$ cat config.mk
export PLATFORM = asap7
export DESIGN_NAME = pipe_stage_elastic_flat
export DESIGN_NICKNAME = d
export VERILOG_FILES = /design/src/rtl/pipe_stage_elastic_pkg.sv /design/src/rtl/pipe_stage_elastic_if.sv /design/src/rtl/pipe_stage_elastic_sat_counter.sv /design/src/rtl/pipe_stage_elastic.sv /design/src/flat_wrapper.sv
export SDC_FILE = /design/constraint.sdc
export NUM_CORES = 1
export LEC_CHECK = 0
export ABC_AREA = 0
export BUFFER_PORTS_ARGS = -buffer_cell BUFx4_ASAP7_75t_R
export CORE_UTILIZATION = 40
export CORNER = TC
export CTS_CLUSTER_SIZE = 24
export DETAILED_ROUTE_END_ITERATION = 12
export PLACE_DENSITY = 0.59
export SETUP_SLACK_MARGIN = 40.0
export SLEW_MARGIN = 30
export SYNTH_ARGS = -nofsm -noshare
export SYNTH_HDL_FRONTEND = slang
export SYNTH_SLANG_ARGS = --single-unit
$ cat constraint.sdc
# times in ps, capacitances in fF
create_clock -name clk -period 326 [get_ports clk]
set_input_delay 0 -clock clk [delete_from_list [all_inputs] [get_ports clk]]
set_output_delay 0 -clock clk [all_outputs]
set_load 10 [all_outputs]
$ cat src/rtl/pipe_stage_elastic_pkg.sv
// rtl/pipe_stage_elastic_pkg.sv - shared state encoding for the elastic pipeline stage
package pipe_stage_elastic_pkg;

    typedef enum logic [1:0] {
        PSE_EMPTY = 2'd0,
        PSE_ONE   = 2'd1,
        PSE_TWO   = 2'd2
    } pse_state_e;

    function automatic logic pse_can_accept(input pse_state_e s);
        return s != PSE_TWO;
    endfunction

endpackage

$ cat src/rtl/pipe_stage_elastic_if.sv
// rtl/pipe_stage_elastic_if.sv - valid/ready payload handshake between pipeline stages
interface pipe_stage_elastic_if #(
    parameter int WIDTH = 32
);
    logic             valid;
    logic             ready;
    logic [WIDTH-1:0] data;

    modport master (output valid, output data, input ready);
    modport slave  (input valid, input data, output ready);

endinterface

$ cat src/rtl/pipe_stage_elastic_sat_counter.sv
// rtl/pipe_stage_elastic_sat_counter.sv - saturating event counter, cleared only by reset
module sat_counter #(
    parameter int W = 16
) (
    input  logic         clk,
    input  logic         rst_n,
    input  logic         inc,
    output logic [W-1:0] cnt
);

    always_ff @(posedge clk or negedge rst_n) begin
        if (!rst_n) begin
            cnt <= '0;
        end else if (inc && (cnt != {W{1'b1}})) begin
            cnt <= cnt + W'(1);
        end
    end

endmodule

$ cat src/rtl/pipe_stage_elastic.sv
// rtl/pipe_stage_elastic.sv - elastic pipeline register with optional skid entry,
// synchronous active-low flush and a saturating backpressure counter
module pipe_stage_elastic
    import pipe_stage_elastic_pkg::*;
#(
    parameter int WIDTH = 32,
    parameter int SKID  = 1,
    parameter int CNT_W = 16
) (
    input  logic                 clk,
    input  logic                 rst_n,
    input  logic                 clr,
    pipe_stage_elastic_if.slave  up,
    pipe_stage_elastic_if.master down,
    output logic [CNT_W-1:0]     stall_cnt
);

    logic [WIDTH-1:0] main_q;
    logic             main_v;

    assign down.valid = main_v;
    assign down.data  = main_q;

    generate
        if (SKID != 0) begin : g_skid
            pse_state_e       state_q, state_d;
            logic [WIDTH-1:0] skid_q;
            logic             ready_q;
            logic             load_main, load_skid, pop_skid;

            always_comb begin
                state_d   = state_q;
                load_main = 1'b0;
                load_skid = 1'b0;
                pop_skid  = 1'b0;
                if (!clr) begin
                    state_d = PSE_EMPTY;
                end else begin
                    case (state_q)
                        PSE_EMPTY: begin
                            if (up.valid) begin
                                state_d   = PSE_ONE;
                                load_main = 1'b1;
                            end
                        end
                        PSE_ONE: begin
                            if (up.valid && down.ready) begin
                                load_main = 1'b1;
                            end else if (up.valid) begin
                                state_d   = PSE_TWO;
                                load_skid = 1'b1;
                            end else if (down.ready) begin
                                state_d = PSE_EMPTY;
                            end
                        end
                        PSE_TWO: begin
                            // in_ready is low here, so any in_data is not ours to take
                            if (down.ready) begin
                                state_d  = PSE_ONE;
                                pop_skid = 1'b1;
                            end
                        end
                        default: state_d = PSE_EMPTY;
                    endcase
                end
            end

            always_ff @(posedge clk or negedge rst_n) begin
                if (!rst_n) begin
                    state_q <= PSE_EMPTY;
                    ready_q <= 1'b1;
                end else begin
                    state_q <= state_d;
                    ready_q <= pse_can_accept(state_d);
                end
            end

            always_ff @(posedge clk or negedge rst_n) begin
                if (!rst_n) begin
                    main_q <= '0;
                    skid_q <= '0;
                end else if (!clr) begin
                    main_q <= '0;
                    skid_q <= '0;
                end else begin
                    if (load_main) begin
                        main_q <= up.data;
                    end else if (pop_skid) begin
                        main_q <= skid_q;
                    end
                    if (load_skid) begin
                        skid_q <= up.data;
                    end
                end
            end

            assign main_v   = (state_q != PSE_EMPTY);
            assign up.ready = ready_q;
        end else begin : g_single
            logic accept;

            assign up.ready = !main_v || down.ready;
            assign accept   = up.valid && up.ready;

            always_ff @(posedge clk or negedge rst_n) begin
                if (!rst_n) begin
                    main_q <= '0;
                    main_v <= 1'b0;
                end else if (!clr) begin
                    main_q <= '0;
                    main_v <= 1'b0;
                end else if (accept) begin
                    main_q <= up.data;
                    main_v <= 1'b1;
                end else if (down.ready) begin
                    main_v <= 1'b0;
                end
            end
        end
    endgenerate

    // Sampled before flush so a flush cycle still counts if it was stalled
    sat_counter #(
        .W (CNT_W)
    ) u_stall_cnt (
        .clk   (clk),
        .rst_n (rst_n),
        .inc   (main_v && !down.ready),
        .cnt   (stall_cnt)
    );

endmodule

$ cat src/flat_wrapper.sv
// flat-port wrapper written by rule: the top's interface ports become plain ports
module pipe_stage_elastic_flat import pipe_stage_elastic_pkg::*;
#(
    parameter int WIDTH = 32,
    parameter int SKID  = 1,
    parameter int CNT_W = 16
)
  (clk, rst_n, clr, stall_cnt, up_valid, up_data, up_ready, down_valid, down_data, down_ready);
  pipe_stage_elastic_if #(.WIDTH(WIDTH)) up_i ();
  pipe_stage_elastic_if #(.WIDTH(WIDTH)) down_i ();
  input  logic clk;
  input  logic rst_n;
  input  logic clr;
  output logic [CNT_W-1:0] stall_cnt;
  input wire logic [$bits(up_i.valid)-1:0] up_valid;
  input wire logic [$bits(up_i.data)-1:0] up_data;
  output wire logic [$bits(up_i.ready)-1:0] up_ready;
  output wire logic [$bits(down_i.valid)-1:0] down_valid;
  output wire logic [$bits(down_i.data)-1:0] down_data;
  input wire logic [$bits(down_i.ready)-1:0] down_ready;
  assign up_i.valid = up_valid;
  assign up_i.data = up_data;
  assign up_ready = up_i.ready;
  assign down_valid = down_i.valid;
  assign down_data = down_i.data;
  assign down_i.ready = down_ready;
  pipe_stage_elastic #(.WIDTH(WIDTH), .SKID(SKID), .CNT_W(CNT_W)) u_core (.clk(clk), .rst_n(rst_n), .clr(clr), .up(up_i), .down(down_i), .stall_cnt(stall_cnt));
endmodule
-- Word-level counts from Yosys, hierarchy flattened
Index checks and enable logic that the tools add are counted.
Widths: inputs -> output; s select.
- output and inout port bits: 50
- register bits: 83
- $add $sub $neg: 1
- equality and inequality tests: 6
- reductions and logical operators: 6
- multiplexer cells: 22
- operators with widths (operator ; count):
    $mux 32 ; 5
    $add 16x1->16 const B ; 1
    $ne 16x16->1 const B ; 1
    $mux 2 ; 6
    $mux 1 ; 9
    $pmux 2 s3 ; 1
    $logic_and 1x1->1 ; 3
    $ne 3x1->1 const B ; 1
    $eq 2x1->1 const B ; 1
    $eq 2x2->1 const B ; 1
    $logic_not 2->1 ; 1
    $ne 2x1->1 const B ; 1
    $ne 2x2->1 const B ; 1
    $pmux 1 s2 ; 1
    $reduce_bool 2->1 ; 1
    $logic_not 1->1 ; 1

-- Depth between registers and ports, before layout
Gate-level depths: netlist (run 1).
- word-level depth: 6
- depth in mapped cells: 7
- depth with buffers taken out: 5

-- Cells and area by module
Synthesis (run 1) repeated with hierarchy kept, for this count alone.
- cell total of the unflattened synthesis: 448
- area, all modules: 64.677 µm²
- modules (own cells, without submodules) (module ; area each (µm²) ; times used ; cells each ; sequential area each (µm²)):
    pipe_stage_elastic ; 52.575 ; 1 ; 369 ; 25.398
    sat_counter ; 12.101 ; 1 ; 79 ; 6.065

-- Least setup slack after synthesis (run 1)
No wires, ideal clock.
- path kind: register -> register
- from: register u_core.u_stall_cnt.cnt[8]
- to: register u_core.u_stall_cnt.cnt[13]
- slack: 51.6 ps
- cell stages (with the launch flop): 6
- required time: 297.9 ps
- setup time: 28.1 ps
- arrival time: 246.3 ps
- path buffers: 0
- path through: DFFASRHQNx1 OR4x1 OR4x2 AND2x4 AND5x2 XNOR2x1
- word-level cells in the longest chain between the ends: 2
- elaborated cells between the ends (all ways): 3
- classes of those cells: 1 x add/sub; 1 x eq/ne; 1 x reduce/logical
- ends and longest elaborated chain (what ; line ; source):
    from (decl) ; pipe_stage_elastic_sat_counter.sv:8 ; output logic [W-1:0] cnt
    from (signal assigned) ; pipe_stage_elastic_sat_counter.sv:15 ; cnt <= cnt + W'(1);
    parallel branches: the longest is 2 deep, another holds $add 16x1->16 ; n/a ;
Several ways; the timed one is not identified.
A chain may end at the register's enable or synchronous reset.

-- Worst setup path after layout (run 1)
- from: register u_core.g_skid.state_q[1]
- to: register u_core.g_skid.skid_q[30]
- word-level cells in the longest chain between the ends: 4
- ends and longest elaborated chain (what ; line ; source):
    from (decl) ; pipe_stage_elastic.sv:26 ; pse_state_e state_q, state_d;
    from (signal assigned) ; pipe_stage_elastic.sv:73 ; state_q <= state_d;
    $eq 2x1->1 ; pipe_stage_elastic.sv:39 ; case (state_q)
    $mux 1 ; pipe_stage_elastic.sv:39 ;
    $mux 1 ; pipe_stage_elastic.sv:36 ; if (!clr) begin
    $ne 2x1->1 (no source line) ; n/a ;
    to (signal assigned) ; pipe_stage_elastic.sv:92 ; skid_q <= up.data;
    to (decl) ; pipe_stage_elastic.sv:27 ; logic [WIDTH-1:0] skid_q;
Every way passes these cells.

==> results of run 1 <==
## final timing paths
| check | start | endpoint | slack (ps) | cells after the start |
|---|---|---|---|---|
| min in group asynchronous | rst_n | u_core.up.ready | 9 | 6 |
| setup reg to reg | u_core.g_skid.state_q[1] | u_core.g_skid.skid_q[30] | 44 | 5 |
| max in group asynchronous | rst_n | u_core.down.data[5] | 257 | 6 |
| hold reg to reg | u_core.u_stall_cnt.cnt[15] | u_core.u_stall_cnt.cnt[15] | 59 | 1 |
| hold / removal | clr | u_core.down.data[24] | 5 | 2 |
| setup / recovery | u_core.g_skid.state_q[1] | u_core.g_skid.skid_q[30] | 44 | 5 |
## sequential cells by signal, summed over array words and instances (netlist names)
name,count
u_core.down.data,32
u_core.g_skid.skid_q,32
u_core.u_stall_cnt.cnt,16
u_core.g_skid.state_q,2
u_core.up.ready,1
## cells by family (layout without fill, tap and decap cells)
logic type	after synthesis	in the layout	share of synthesized area
AO/OA/AOI/OAI	112	112	0.194
other	1	83	0.000703
AND/OR/NAND/NOR	137	137	0.204
flip-flops	83	83	0.506
buffers and inverters	85	256	0.0783
XOR/XNOR	7	7	0.0183
## cell usage in the layout (no fill, tap or decap), types with 2 or more instances in the layout
cell and count:
AOI22x1 3, OR4x2 2, BUFx2 77, BUFx3 19, NOR2x1 38, OA21x2 7, INVx1 56, OR3x1 7
NAND2x1 69, XNOR2x2 6, BUFx10 3, NOR3x1 2, BUFx4 95, DFFASRHQNx1 83, OA211x2 64, TIEHIx1 83
OR4x1 9, AND2x2 4, BUFx6f 4, AO21x1 35
## timing repair
action | in CTS | in global routing
setup buffers | 6 | 10
setup endpoints to repair | 2 | 30
pin swaps | 0 | 1
hold buffers | 74 | 0
hold endpoints to repair | 130 | 0
## through the flow
step | hold slack, ps | std cells
after floorplan | -26.7 | 507
after global placement | 29.4 | 662
after detailed placement | 30.5 | 662
after CTS | 3.34 | 758
after global routing | 1.77 | 768
final | 5.34 | 768
## per-layer routing
| metal | vias to the layer above | global-route usage |
|---|---|---|
| M7 | - | 0 |
| M6 | 0 | 0 |
| M5 | 0 | 0.0336 |
| M4 | 61 | 0.0213 |
| M3 | 244 | 0.148 |
| M2 | 2559 | 0.168 |
| M1 | 1823 | - |
## final cells by class
type                    count  share of cell area
tie cells                  83              0.0429
flip-flops and latches     83               0.372
multi-input cells         256               0.306
inverters                  56              0.0289
repair buffers            184               0.198
well taps                  90              0.0310
clock buffers              16              0.0215
## critical path: cells and delay by family, from the launching register on
family | cells | cell delay (ps)
AOI/OAI and AO/OA | 1 | 31
buffers and inverters | 1 | 34
DFF | 1 | 80
and+or+nand+nor | 3 | 81
## power by group through the flow
| stage | clock [W] | sequential (W) | combinational, W |
|---|---|---|---|
| final | 0.000198 | 0.000276 | 0.000336 |
| after global routing | 0.000211 | 0.000279 | 0.000349 |
| after CTS | 0.000203 | 0.000278 | 0.000325 |
| after detailed placement | 0 | 0.000288 | 0.000298 |
| after global placement | 0 | 0.000288 | 0.000298 |
| after floorplan | 0 | 0.000283 | 0.000226 |
==> results by group, run 1 <==
Route
  • WL per Instance: 1.62 microns
  • TritonRoute pass-1 iters: 4
  • Uppermost layer routed: M5
  • Drt first-iter violations: 120
  • M2 wire length: 478 microns
  • Vias/cell: 6.10
  • Antenna-violating nets left: 0
  • DRC viols: 0
  • M3 routed WL: 606 microns
  • WL final: 1240 microns
  • DR WL M4: 98 microns
  • Vias: 4687

Final layout
  • Multi-input combinational cell area: 25.9 sq um
  • Reg area: 31.5 sq um
  • ANT cells: 0
  • Share of cells above drive strength 1: 0.422
  • Fin util: 0.561
  • Fill cells: 855
  • Fin area: 84.7 sq um
  • Nets: 710
  • Layout area overhead: 36.0%

Hold path
  • Tightest Hold Check Type: in -> reg

GRT
  • First-pass GRT wire length: 2070 microns
  • Vias in the first global route: 4500
  • Gr ovfl total: 0
  • Overall Global Routing Usage: 0.0754
  • Largest net degree at the start of global routing: 67

Setup path
  • Worst Path Class, Setup: reg -> reg
  • WP data required: 371 ps
  • Nature of the critical path startpoint: register
  • Critical-path top delay cell: DFFASRHQNx1
  • Crit-path cells: NAND2x1 > OR3x1 > BUFx6f > NAND2x1 > OA211x2
  • Crit end category: register
  • Critical path arrival: 328 ps
  • Crit-path most repeated cell: NAND2x1
  • Worst-path maximum fanout: 64
  • Slowest cell delay on critical path: 80 ps

Yosys
  • Area contributors post-synth: DFFASRHQNx1 (51%), OA211x2 (12%), NAND2x1 (9.8%)
  • Area leader, netlist: DFFASRHQNx1
  • Post-synth ARST share: 1.00
  • Cell variety after synth: 27
  • Most numerous cell in the Yosys netlist: DFFASRHQNx1
  • Synthesized instance count: 425
  • Post-Syn Area: 62.2 sq um
  • Post-synth top flop: DFFASRHQNx1
  • Syn_area_per_cell: 0.146 sq um
  • Register area share after synthesis: 0.506
  • Commonest cells post-synth: DFFASRHQNx1 (83), NAND2x1 (70), OA211x2 (64), INVx1 (56), NOR2x1 (38)
  • Synthesized flop and latch total: 83
  • Share of the synthesized area in the top cell type: 0.506
  • Synth warn: 1

Placed design
  • Dpl hpwl: 763 microns
  • Final Wtd Congestion: 0.516
  • I/O Buffers: 86
  • Placed instance area: 75.8 sq um
  • DP Worst Slack: 36.5 ps

CTS
  • Clk buf depth: 2
  • Sink Count: 83
  • Reg clk slew, reported paths: 24 ps
  • Clk root buf: BUFx4
  • TritonCTS buffer count: 9
  • H-tree levels: 3
  • Clock latency at the later pin of the worst-skew pair: 64 ps
  • CTS tree: built

STA
  • Clock Skew: 4.14 ps
  • Final Hold Fails: 0
  • Final period util: 0.866
  • Worst Tran Pin Value: 148 ps
  • Crit path time final: 282 ps
  • Setup violations, final: 0
  • Final worst slack: 43.6 ps
  • Fin. max-slew vios: 0
  • F_max: 3540 MHz
  • Rel. slew slack: 0.537
  • Unrepaired setup endpoints after global routing: yes
  • Total negative slack: 0 ps

Power
  • Internal: 0.000488 W
  • Switch share: 0.397
  • Pwr Total: 0.000810 W
  • Comb pwr share: 0.415
  • Clock network fraction of design power: 0.244
  • Leakage Power: 63.7 nW
  • VDD IR max: 2.52 mV
  • Sw Pwr: 0.000321 W
  • Pwr per Cell Area: 9560 nW/um^2
  • Seq pwr share: 0.341

Job
  • Max Cap Viol: 0

Floorplan
  • Width of the die: 14.5 microns
  • Die Area: 209 sq um
  • Core ar.: 151 sq um
  • I/O pins: 87
  • Die height: 14.5 microns
  • Initial core utilization: 0.412
  • Row cnt: 45

Status
  • Status: complete, no violations
Note: power is estimated with default switching activity, not from simulation.
==> run 2: changes to the inputs <==
--- a/config.mk
+++ b/config.mk
@@ -7,11 +7,10 @@
 export LEC_CHECK = 0
 export ABC_AREA = 0
 export BUFFER_PORTS_ARGS = -buffer_cell BUFx4_ASAP7_75t_R
-export CORE_UTILIZATION = 40
+export CORE_UTILIZATION = 35
 export CORNER = TC
 export CTS_CLUSTER_SIZE = 24
 export DETAILED_ROUTE_END_ITERATION = 12
-export PLACE_DENSITY = 0.59
 export SETUP_SLACK_MARGIN = 40.0
 export SLEW_MARGIN = 30
 export SYNTH_ARGS = -nofsm -noshare
==> run 2 against run 1 <==
The flow now finishes with violations (hold timing). Clock skew grew 0.73 ps. Count of clock-buffer cells in the layout is the same. Utilization shrank 8.0 points. Clock power grew 4%. Combinational power shrank 1%.
==> results by group, run 2 (synthesis gave the netlist of run 1 again) <==
Route
  • WL final: 1310 microns (was 1240 microns)
  • M3 routed WL: 637 microns (was 606 microns)
  • Drt first-iter violations: 132 (was 120)
  • DR WL M4: 102 microns (was 98 microns)
  • Vias/cell: 6.25 (was 6.10)
  • DRC viols: 0 (unchanged)
  • Vias: 4834 (was 4687)
  • WL per Instance: 1.69 microns (was 1.62 microns)
  • TritonRoute pass-1 iters: 3 (was 4)
  • Antenna-violating nets left: 0 (unchanged)
  • M2 wire length: 519 microns (was 478 microns)

GRT
  • Overall Global Routing Usage: 0.0700 (was 0.0754)
  • Largest net degree at the start of global routing: 72 (was 67)
  • Vias in the first global route: 4560 (was 4500)
  • First-pass GRT wire length: 2110 microns (was 2070 microns)
  • Gr ovfl total: 0 (unchanged)

CTS
  • Clk buf depth: 2 (unchanged)
  • TritonCTS buffer count: 9 (unchanged)
  • Reg clk slew, reported paths: 25 ps (was 24 ps)
  • H-tree levels: 3 (unchanged)
  • Clock latency at the later pin of the worst-skew pair: 64 ps (about the same)
  • Clk root buf: BUFx4 (unchanged)
  • CTS tree: built (unchanged)
  • Sink Count: 83 (unchanged)

STA
  • Clock Skew: 4.86 ps (was 4.14 ps)
  • Total negative slack: 0 ps (unchanged)
  • F_max: 3500 MHz (was 3540 MHz)
  • Fin. max-slew vios: 0 (unchanged)
  • Min Hold Slack: -3.13 ps (was 5.34 ps)
  • Final period util: 0.877 (was 0.866)
  • Rel. slew slack: 0.433 (was 0.537)
  • Setup violations, final: 0 (unchanged)
  • Worst Tran Pin Value: 181 ps (was 148 ps)
  • Unrepaired setup endpoints after global routing: yes (unchanged)
  • Crit path time final: 286 ps (was 282 ps)
  • Final Hold Fails: 1 (was 0)

Status
  • Failing checks: hold timing
  • Status: complete, but fails checks (was complete, no violations)

Floorplan
  • Width of the die: 15.3 microns (was 14.5 microns)
  • Core ar.: 176 sq um (was 151 sq um)
  • Die height: 15.3 microns (was 14.5 microns)
  • Row cnt: 49 (was 45)
  • Die Area: 235 sq um (was 209 sq um)
  • Initial core utilization: 0.354 (was 0.412)
  • I/O pins: 87 (unchanged)

Placed design
  • I/O Buffers: 86 (unchanged)
  • Dpl hpwl: 794 microns (was 763 microns)
  • Final Wtd Congestion: 0.512 (was 0.516)
  • Placed instance area: 76.2 sq um (was 75.8 sq um)

Final layout
  • Share of cells above drive strength 1: 0.422 (about the same)
  • ANT cells: 0 (unchanged)
  • Layout area overhead: 35.9% (was 36.0%)
  • Nets: 708 (was 710)
  • Fin area: 84.6 sq um (was 84.7 sq um)
  • Most common cell after layout, fill and taps aside: BUFx4 (unchanged)
  • Most frequent cells in the layout: BUFx4 (95), DFFASRHQNx1 (83), TIEHIx1 (83), BUFx2 (76), NAND2x1 (69) (was BUFx4 (95), DFFASRHQNx1 (83), TIEHIx1 (83), BUFx2 (77), NAND2x1 (69))

Setup path
  • Nature of the critical path startpoint: register (unchanged)
  • WP data required: 371 ps (about the same)
  • Worst Path Class, Setup: reg -> reg (unchanged)
  • Crit end category: register (unchanged)
  • Worst-path maximum fanout: 6 (was 64)
  • Critical path arrival: 331 ps (was 328 ps)

Power
  • Leakage Power: 63.2 nW (was 63.7 nW)
  • Pwr per Cell Area: 9640 nW/um^2 (was 9560 nW/um^2)
  • VDD IR max: 2.49 mV (was 2.52 mV)

Job
  • Max Cap Viol: 0 (unchanged)

Hold path
  • Tightest Hold Check Type: in -> reg (unchanged)
-- run 2: power by group --
group | internal (W) | switching [W] | leakage, nW
combinational | 0.000135 | 0.000197 | 47.7
clock | 0.000105 | 0.000100 | 2.37
sequential | 0.000249 | 0.0000295 | 13.1
-- run 2: worst paths after layout --
kind | startpoint | endpoint | slack [ps] | cells after the start
min reg2reg | u_core.u_stall_cnt.cnt[15] | u_core.u_stall_cnt.cnt[15] | 60 | 1
max in group asynchronous | rst_n | u_core.down.data[4] | 234 | 6
max | u_core.u_stall_cnt.cnt[7] | u_core.u_stall_cnt.cnt[13] | 40 | 5
min | clr | u_core.down.data[24] | -3 | 2
min in group asynchronous | rst_n | u_core.up.ready | 11 | 6
max reg2reg | u_core.u_stall_cnt.cnt[7] | u_core.u_stall_cnt.cnt[13] | 40 | 5
-- run 2: worst max-delay path, stage by stage (launching register included) --
cell and delay, ps:
DFFASRHQNx1 79, OR4x1 50, OR4x2 63, AND2x4 29, AND5x2 32, XNOR2x1 13
-- run 2: layout make-up --
| class | count | area [sq um] |
|---|---|---|
| Timing Repair Buffer | 182 | 16.4 |
| Multi-Input combinational cell | 256 | 25.9 |
| Clock buffer | 16 | 1.90 |
| Tie cell | 83 | 3.63 |
| Sequential cell | 83 | 31.5 |
| Tap cell | 98 | 2.86 |
| Inverter | 56 | 2.46 |
| Fill cell | 955 | 91.2 |
-- run 2: through the flow --
| step | setup slack, ps | total power (W) | instances | util | hold slack [ps] |
|---|---|---|---|---|---|
| after CTS | 40.6 | 0.000809 | 766 | 0.477 | 3.31 |
| after global placement | 45.3 | 0.000586 | 673 | 0.433 | 29.6 |
| after global routing | 35.9 | 0.000843 | 774 | 0.481 | 0.473 |
| after detailed placement | 41.7 | 0.000587 | 673 | 0.433 | 30.2 |
| final | 40.0 | 0.000815 | 774 | 0.481 | -3.13 |
| after floorplan | 51.6 | 0.000509 | 507 | - | -26.7 |
-- run 2: routing by layer --
layer	part of all wire	GRT usage
M2	0.40	0.162
M3	0.49	0.135
M4	0.078	0.0210
M5	0.037	0.0267
M6	0	0
M7	0	0
-- run 2: repair_timing --
action,in CTS,in global routing
endpoints found under the hold margin,138,0
setup endpoints to repair,1,17
pin swaps,0,2
hold buffers,74,0
setup buffers,3,8
==> run 3: changes to the inputs <==
==> constraint.sdc (replaced) <==
# times in ps, capacitances in fF
create_clock -name clk -period 290 [get_ports clk]
set_input_delay 0 -clock clk [delete_from_list [all_inputs] [get_ports clk]]
set_output_delay 0 -clock clk [all_outputs]
set_load 10 [all_outputs]
==> run 3 against run 2 <==
Global-route usage rose by 1.0 points. Clock skew fell by 1.5 ps. Clock power shrank 11%. First-iteration DRC count shrank 27%. Count of clock-buffer cells in the layout down 3. Sequential power is 9.7% higher. Sequential share of layout area decreased by 2.3 points. Critical path depth is 2 higher. Critical path type unchanged. The flow now finishes without violations. Power grew 13%. Largest cell class unchanged.
==> results by group, run 3 (synthesis gave the netlist of run 1 again) <==
Final layout
  • ANT cells: 0 (unchanged)
  • Most frequent cells in the layout: BUFx4 (96), DFFASRHQNx1 (83), TIEHIx1 (83), BUFx2 (75), NAND2x1 (65) (was BUFx4 (95), DFFASRHQNx1 (83), TIEHIx1 (83), BUFx2 (76), NAND2x1 (69))
  • Fin area: 90.1 sq um (was 84.6 sq um)
  • Layout area overhead: 44.8% (was 35.9%)
  • Final non-filler cell total: 801 (was 774)
  • Share of cells above drive strength 1: 0.479 (was 0.422)
  • Nets: 738 (was 708)
  • Most common cell after layout, fill and taps aside: BUFx4 (unchanged)

Status
  • Status: complete, no violations (was complete, but fails checks)

Setup path
  • WP data required: 336 ps (was 371 ps)
  • Nature of the critical path startpoint: register (unchanged)
  • Critical path arrival: 311 ps (was 331 ps)
  • Worst Path Class, Setup: reg -> reg (unchanged)
  • Crit end category: register (unchanged)
  • Worst-path maximum fanout: 12 (was 6)

Route
  • WL final: 1490 microns (was 1310 microns)
  • Antenna-violating nets left: 0 (unchanged)
  • Vias/cell: 6.26 (was 6.25)
  • Drt first-iter violations: 97 (was 132)
  • Vias: 5011 (was 4834)
  • TritonRoute pass-1 iters: 4 (was 3)
  • DRC viols: 0 (unchanged)
  • WL per Instance: 1.86 microns (was 1.69 microns)

GRT
  • Largest net degree at the start of global routing: 67 (was 72)
  • Vias in the first global route: 4811 (was 4560)
  • Overall Global Routing Usage: 0.0802 (was 0.0700)
  • Gr ovfl total: 0 (unchanged)
  • First-pass GRT wire length: 2370 microns (was 2110 microns)

CTS
  • TritonCTS buffer count: 9 (unchanged)
  • Clock latency at the later pin of the worst-skew pair: 63 ps (was 64 ps)
  • CTS tree: built (unchanged)
  • Clk root buf: BUFx4 (unchanged)
  • H-tree levels: 3 (unchanged)
  • Sink Count: 83 (unchanged)
  • Clk buf depth: 2 (unchanged)
  • Reg clk slew, reported paths: 23 ps (was 25 ps)

Power
  • Leakage Power: 72.9 nW (was 63.2 nW)
  • Pwr per Cell Area: 10200 nW/um^2 (was 9640 nW/um^2)
  • VDD IR max: 3.37 mV (was 2.49 mV)

STA
  • Rel. slew slack: 0.518 (was 0.433)
  • Crit path time final: 265 ps (was 286 ps)
  • Unrepaired setup endpoints after global routing: yes (unchanged)
  • Clock Skew: 3.38 ps (was 4.86 ps)
  • Worst Tran Pin Value: 154 ps (was 181 ps)
  • Total negative slack: 0 ps (unchanged)
  • Final period util: 0.914 (was 0.877)
  • Final Hold Fails: 0 (was 1)
  • Min Hold Slack: 3.95 ps (was -3.13 ps)
  • F_max: 3770 MHz (was 3500 MHz)
  • Fin. max-slew vios: 0 (unchanged)
  • Setup violations, final: 0 (unchanged)

Placed design
  • Final Wtd Congestion: 0.548 (was 0.512)
  • Dpl hpwl: 807 microns (was 794 microns)
  • Placed instance area: 76.8 sq um (was 76.2 sq um)
  • I/O Buffers: 86 (unchanged)
  • Placed cells: 678 (was 673)

Floorplan
  • I/O pins: 87 (unchanged)
  • Core ar.: 176 sq um (unchanged)
  • Die height: 15.3 microns (unchanged)
  • Initial core utilization: 0.354 (unchanged)
  • Width of the die: 15.3 microns (unchanged)
  • Die Area: 235 sq um (unchanged)
  • Row cnt: 49 (unchanged)

Hold path
  • Tightest Hold Check Type: in -> reg (unchanged)

Job
  • Max Cap Viol: 0 (unchanged)
run 3: worst paths after layout:
kind | from | endpoint | slack (ps) | cells after the start
max | u_core.g_skid.state_q[1] | u_core.g_skid.skid_q[18] | 25 | 7
max reg2reg | u_core.g_skid.state_q[1] | u_core.g_skid.skid_q[18] | 25 | 7
min | clr | u_core.down.data[24] | 4 | 2
min reg2reg | u_core.u_stall_cnt.cnt[15] | u_core.u_stall_cnt.cnt[15] | 72 | 2
max in group asynchronous | rst_n | u_core.g_skid.skid_q[23] | 234 | 5
min in group asynchronous | rst_n | u_core.up.ready | 4 | 5
run 3: critical path, stage by stage, from the launching register on:
cell         delay, ps
DFFASRHQNx1         66
BUFx3               26
BUFx3               17
NAND2x1             11
OR3x2               49
BUFx6f              34
NAND2x1             14
OA211x2             28
run 3: area by class of cell:
class	instances	area (sq um)
clock buffer	13	1.31
inverter	56	2.46
tie	83	3.63
timing repair buffer	212	20.9
multi-input combinational	256	27.5
fill	951	85.6
tap	98	2.86
sequential	83	31.5
run 3: per-stage QoR:
stage | utilization | worst slack, ps | power, W
3_5_place_dp | 0.437 | 8.36 | 0.000668
6_report | 0.513 | 24.8 | 0.000923
3_3_place_gp | 0.437 | 13.2 | 0.000667
5_1_grt | 0.513 | 16.4 | 0.000957
2_1_floorplan | - | 15.8 | 0.000573
4_1_cts | 0.506 | 26.4 | 0.000920
run 3: routing by layer:
layer	global-route usage	vias to the layer above	wire length, microns
M7	0	-	0
M6	0	0	0
M3	0.163	268	744
M4	0.0180	70	109
M2	0.179	2800	569
M1	-	1873	-
M5	0.0311	0	66
run 3: power by group:
group          switching, W  internal [W]
clock network      0.000105     0.0000776
logic              0.000247      0.000187
registers         0.0000257      0.000280
run 3: repair_timing:
action                                  CTS  global route
pin swaps                                23            14
hold buffers                             73             0
hold endpoints to repair                125             0
gates cloned                              8             0
setup buffers                            24             5
endpoints found under the setup margin   68            78
